[src/rtl/rf_pkg.sv]
// Shared types for the register-file writeback path: address/data widths and the
// writeback request payload carried through the multi-cycle result FIFO.
package rf_pkg;

    localparam int unsigned NUM_REGS = 32;

    typedef logic [4:0]  reg_addr_t;
    typedef logic [31:0] data_t;

    typedef struct packed {
        reg_addr_t addr;
        data_t     data;
    } wb_req_t;

endpackage

[src/rtl/wb_fifo2.sv]
// Two-entry valid/ready FIFO holding multi-cycle writeback results.
// Synchronous active-high reset empties it; in_ready_o is held low during reset.
module wb_fifo2
    import rf_pkg::*;
(
    input  logic    clk_i,
    input  logic    rst_i,
    input  logic    in_valid_i,
    output logic    in_ready_o,
    input  wb_req_t in_data_i,
    output logic    out_valid_o,
    input  logic    out_ready_i,
    output wb_req_t out_data_o
);

    logic [1:0] count_q, count_d;
    logic       wr_ptr_q, rd_ptr_q;
    wb_req_t    mem_q [2];
    logic       in_fire, out_fire;

    always_comb begin
        in_ready_o  = (count_q != 2'd2) && !rst_i;
        out_valid_o = (count_q != 2'd0);
        out_data_o  = mem_q[rd_ptr_q];
        in_fire     = in_valid_i && in_ready_o;
        out_fire    = out_valid_o && out_ready_i;
        count_d     = count_q + 2'(in_fire) - 2'(out_fire);
    end

    always_ff @(posedge clk_i) begin
        if (rst_i) begin
            count_q  <= 2'd0;
            wr_ptr_q <= 1'b0;
            rd_ptr_q <= 1'b0;
        end else begin
            count_q <= count_d;
            if (in_fire) begin
                wr_ptr_q <= ~wr_ptr_q;
            end
            if (out_fire) begin
                rd_ptr_q <= ~rd_ptr_q;
            end
        end
    end

    // Payload storage needs no reset: entries are only read while counted valid.
    always_ff @(posedge clk_i) begin
        if (in_fire) begin
            mem_q[wr_ptr_q] <= in_data_i;
        end
    end

endmodule

[src/rtl/regfile_wb_arbiter.sv]
// Register-file write port arbiter: main pipeline has priority, multi-cycle results queue
// in wb_fifo2, and a busy scoreboard drives decode stall. WB_STARVE_GUARD_EN enables hold.
module regfile_wb_arbiter
    import rf_pkg::*;
#(
    parameter int unsigned STARVE_MAX = 4
) (
    input  logic        Clk,
    input  logic        Reset,
    input  logic        pipe_we,
    input  logic [4:0]  pipe_waddr,
    input  logic [31:0] pipe_wdata,
    input  logic        mc_valid,
    output logic        mc_ready,
    input  logic [4:0]  mc_waddr,
    input  logic [31:0] mc_wdata,
    input  logic        issue_valid,
    input  logic [4:0]  issue_rd,
    input  logic [4:0]  id_rs1,
    input  logic [4:0]  id_rs2,
    input  logic [4:0]  id_rd,
    output logic        stall,
    output logic        pipe_hold,
    output logic        RegWrite,
    output logic [4:0]  waddr,
    output logic [31:0] wdata
);

    wb_req_t              mc_req, head;
    logic                 head_valid, head_fire;
    logic                 pipe_req, pipe_win, hold;
    logic [NUM_REGS-1:0]  busy_q, busy_d;

    assign mc_req = '{addr: mc_waddr, data: mc_wdata};

    wb_fifo2 u_fifo (
        .clk_i       (Clk),
        .rst_i       (Reset),
        .in_valid_i  (mc_valid),
        .in_ready_o  (mc_ready),
        .in_data_i   (mc_req),
        .out_valid_o (head_valid),
        .out_ready_i (head_fire),
        .out_data_o  (head)
    );

    assign pipe_req = pipe_we && (pipe_waddr != 5'd0);

`ifdef WB_STARVE_GUARD_EN
    localparam int unsigned CntW = $clog2(STARVE_MAX + 1);

    logic [CntW-1:0] starve_q, starve_d;

    assign hold = head_valid && (starve_q == CntW'(STARVE_MAX)) && !Reset;

    always_comb begin
        starve_d = '0;
        if (head_valid && !head_fire) begin
            starve_d = starve_q + CntW'(1);
        end
    end

    always_ff @(posedge Clk) begin
        if (Reset) begin
            starve_q <= '0;
        end else begin
            starve_q <= starve_d;
        end
    end
`else
    // Guard compiled out: STARVE_MAX has no effect and the pipeline is never held.
    assign hold = (STARVE_MAX > 0) & 1'b0;
`endif

    assign pipe_win  = pipe_req && !hold;
    assign head_fire = head_valid && !pipe_win && !Reset;
    assign pipe_hold = hold;

    always_comb begin
        RegWrite = 1'b0;
        waddr    = pipe_waddr;
        wdata    = pipe_wdata;
        if (!Reset) begin
            if (pipe_win) begin
                RegWrite = 1'b1;
            end else if (head_valid) begin
                RegWrite = 1'b1;
                waddr    = head.addr;
                wdata    = head.data;
            end
        end
    end

    // Clear applies first so a same-cycle issue to the written register keeps it busy.
    always_comb begin
        busy_d = busy_q;
        if (head_fire) begin
            busy_d[head.addr] = 1'b0;
        end
        if (issue_valid && (issue_rd != 5'd0)) begin
            busy_d[issue_rd] = 1'b1;
        end
        busy_d[0] = 1'b0;
    end

    always_ff @(posedge Clk) begin
        if (Reset) begin
            busy_q <= '0;
        end else begin
            busy_q <= busy_d;
        end
    end

    assign stall = !Reset && (busy_q[id_rs1] || busy_q[id_rs2] || busy_q[id_rd]);

endmodule

[config.mk]
export PLATFORM = asap7
export DESIGN_NAME = regfile_wb_arbiter
export DESIGN_NICKNAME = d
export VERILOG_FILES = /design/src/rtl/rf_pkg.sv /design/src/rtl/wb_fifo2.sv /design/src/rtl/regfile_wb_arbiter.sv
export SDC_FILE = /design/constraint.sdc
export NUM_CORES = 1
export LEC_CHECK = 0
export ABC_AREA = 1
export BUFFER_PORTS_ARGS = -buffer_cell BUFx2_ASAP7_75t_R
export CAP_MARGIN = 20
export CORE_AREA = 1.5 1.5 16.8 17
export CORNER = WC
export DETAILED_ROUTE_END_ITERATION = 7
export DIE_AREA = 0 0 18.3 18.5
export PLACE_DENSITY_LB_ADDON = 0.25
export SLEW_MARGIN = 20
export SYNTH_ARGS = -nofsm -noshare
export SYNTH_HDL_FRONTEND = slang
export SYNTH_SLANG_ARGS = --single-unit
[constraint.sdc]
# times in ps, capacitances in fF
create_clock -name Clk -period 405 [get_ports Clk]
set_clock_uncertainty 20 [all_clocks]
set_input_delay 0 -clock Clk [delete_from_list [all_inputs] [get_ports Clk]]
set_output_delay 0 -clock Clk [all_outputs]
set_load 5 [all_outputs]
==> flow_summary.yaml <==
run:
  drv_cap: 0
run_status:
  status: "finished with violations"
  failed_checks: "negative setup slack"
placed_design:
  dp_hpwl_mm: 1.73
  place_congestion: 0.587
  postPlaceCellArea_um2: 114
  io_buffers: 138
  dp_cells: 1132
floorplanning:
  die_w_um: 18.3
  core_um2: 231
  initial_core_util: 0.449
  design.die.area_um2: 339
  die_y_um: 18.5
  pin_count: 140
  rows: 56
synth:
  async_flop_share: 0
  netlist_area_um2: 104
  ys.flop_type: "DFFHQNx1"
  synthMostInstantiatedCell: "NOR2x1"
  yosysSeqAreaShare: 0.309
  ys_seq_elements: 110
  synth_nets: 1000
  synthTopCellsByCount: "NOR2x1 (128), AO21x1 (121), DFFHQNx1 (110)"
  yosysWarnings: 1
  synth.top_cell.area_share: 0.309
  synth.distinct_cells: 25
  post-synth-top-area-cell: "DFFHQNx1"
  ys_top_cells_by_area: "DFFHQNx1 (31%), NOR2x1 (11%), AO21x1 (10%)"
  syn_inst: 901
  avgSynthCellArea_um2: 0.115
detailed_routing:
  wirelength_mm: 2.64
  routed_via_density: 6.53
  wl_m2_um: 979
  drcViolationCount: 0
  post_drt_wl_per_cell_um: 1.91
  via_count: 9014
  ant_nets: 0
  highest_layer: "M5"
  wl_m4_um: 208
  wl_m3_mm: 1.35
  first_pass_iters: 4
  drt_iter0_drc: 140
setup_path:
  crit_path_start_kind: "flip-flop"
  cp.arrival_ps: 465
  critical_path_class: "reg -> out"
  r2r_cells: 10
  cp_max_fo: 3
  critPathRequiredTime_ps: 385
  endpoint_kind: "output port"
global_routing:
  grt_overflow: 0
  grt_pass1_vias: 8383
  grt_usage: 0.0888
  grt_max_degree: 38
  grt_pass1_wl_mm: 4.02
cells_and_area:
  drive_gt1_frac: 0.456
  stdcell_count: 1380
  final_nets: 1362
  multi_input_area_um2: 61.8
  fill_cells: 1186
  finalInstanceArea_um2: 141
  antennaDiodeCount: 0
  regArea_um2: 32.1
  area_growth_pct: 36.0
sta:
  hold_violations: 0
  worst_slew_pin_slew_ps: 214
  min_period_over_period: 1.20
  slew_viol_final: 0
  timing.fmax_mhz: 2060
  rsz0062_at_grt: "yes"
  setup_violations: 79
  layout_setup_ws_ps: -80.4
  timing.hold.ws_ps: 7.88
  max_slew_margin: 0.332
  min_period_ps: 485
pwr:
  vdd_drop_max_v: 0.00272
  power_density_mw_per_mm2: 6050
  p_leak_nw: 1880
  power_uw: 855
clock_network:
  cts_sinks: 110
  cts_tree: "built"
  clock_latency_ps: 101
  htree_levels: 3
  clock-root-buffer: "BUFx4"
  cts_inserted_buffers: 9
  clockBufferDepth: 2
  cts.clk_slew.worst_paths_ps: 51
min_path:
  hold_path_class: "in -> reg"
  hold_depth: 7
logic make-up (layout without fill, tap and decap cells):
group	Yosys count	in the layout	share of synthesized area
AOI/OAI and AO/OA	322	322	0.315
and+or+nand+nor	312	313	0.267
buffers and inverters	156	522	0.109
DFF	110	110	0.309
other	1	1	0.000421
flip-flops by register name, indices dropped and copies added, names as in the netlist, named ones only:
register and flops:
u_fifo.wr_ptr_q 1, u_fifo.rd_ptr_q 1, u_fifo.mem_q 74, busy_q 31, u_fifo.count_q 2
path summary, 6_finish.rpt:
check,startpoint,end,slack (ps)
min,issue_rd[1],busy_q[1],8
max reg2reg,flip-flop,busy_q[24],-57
min reg2reg,busy_q[8],busy_q[8],79
max,flip-flop,waddr[4],-80
cells in the final DEF, fill, tap and decap left out, drive strengths merged:
master   netlist  layout
BUF           60     423
OAI21         30      30
OR3           35      35
AND2          13      13
AOI21         78      78
CKINVDC        0       1
OA21          62      62
OR4            3       3
OR2            1       1
DFFHQN       110     110
NOR2         133     134
AND3          38      38
TIELO          1       1
NAND2         89      89
INV           96      98
AO21         152     152
report_power, final:
group	total [mW]	internal, mW	leakage [nW]	switching, mW
registers	0.361	0.328	319	0.0327
clock network	0.173	0.0846	45.4	0.0885
logic	0.321	0.169	1520	0.150
timing repair:
item	4_1_cts	5_1_grt
endpoints found under the hold margin	108	0
endpoints found under the setup margin	70	123
hold buffers	182	0
pin swaps	42	29
resized for setup	136	88
setup buffers	29	14
cloned	0	9
worst max-delay path, stage by stage (launching register included):
cell and delay (ps):
DFFHQNx3 133, BUFx6f 42, BUFx6f 28, NAND2x2 13, OA21x2 38, INVx3 14
AND2x4 29, AO21x1 32, BUFx3 36
final cells by class:
type                            count  area share
Timing Repair Buffer              410       0.260
Inverter                           96      0.0330
Tap cell                          112      0.0231
Multi-Input combinational cell    635       0.438
Clock inverter                      3     0.00382
Sequential cell                   110       0.227
Clock buffer                       13      0.0147
Tie cell                            1    0.000310
routing by layer:
layer,track usage,up-vias
M1,-,3674
M2,0.191,4809
M3,0.187,444
M4,0.0260,87
M5,0.0272,0
M6,0,0
M7,0,-
through the flow:
step           worst slack (ps)  utilization  setup TNS, ps
2_1_floorplan              16.7            -              0
3_3_place_gp              -7.09        0.494          -82.4
3_5_place_dp              -10.3        0.494           -183
4_1_cts                   -72.9        0.588          -3416
5_1_grt                   -97.3        0.611          -4859
6_report                  -80.4        0.611          -3772
Note: power is estimated with default switching activity, not from simulation.
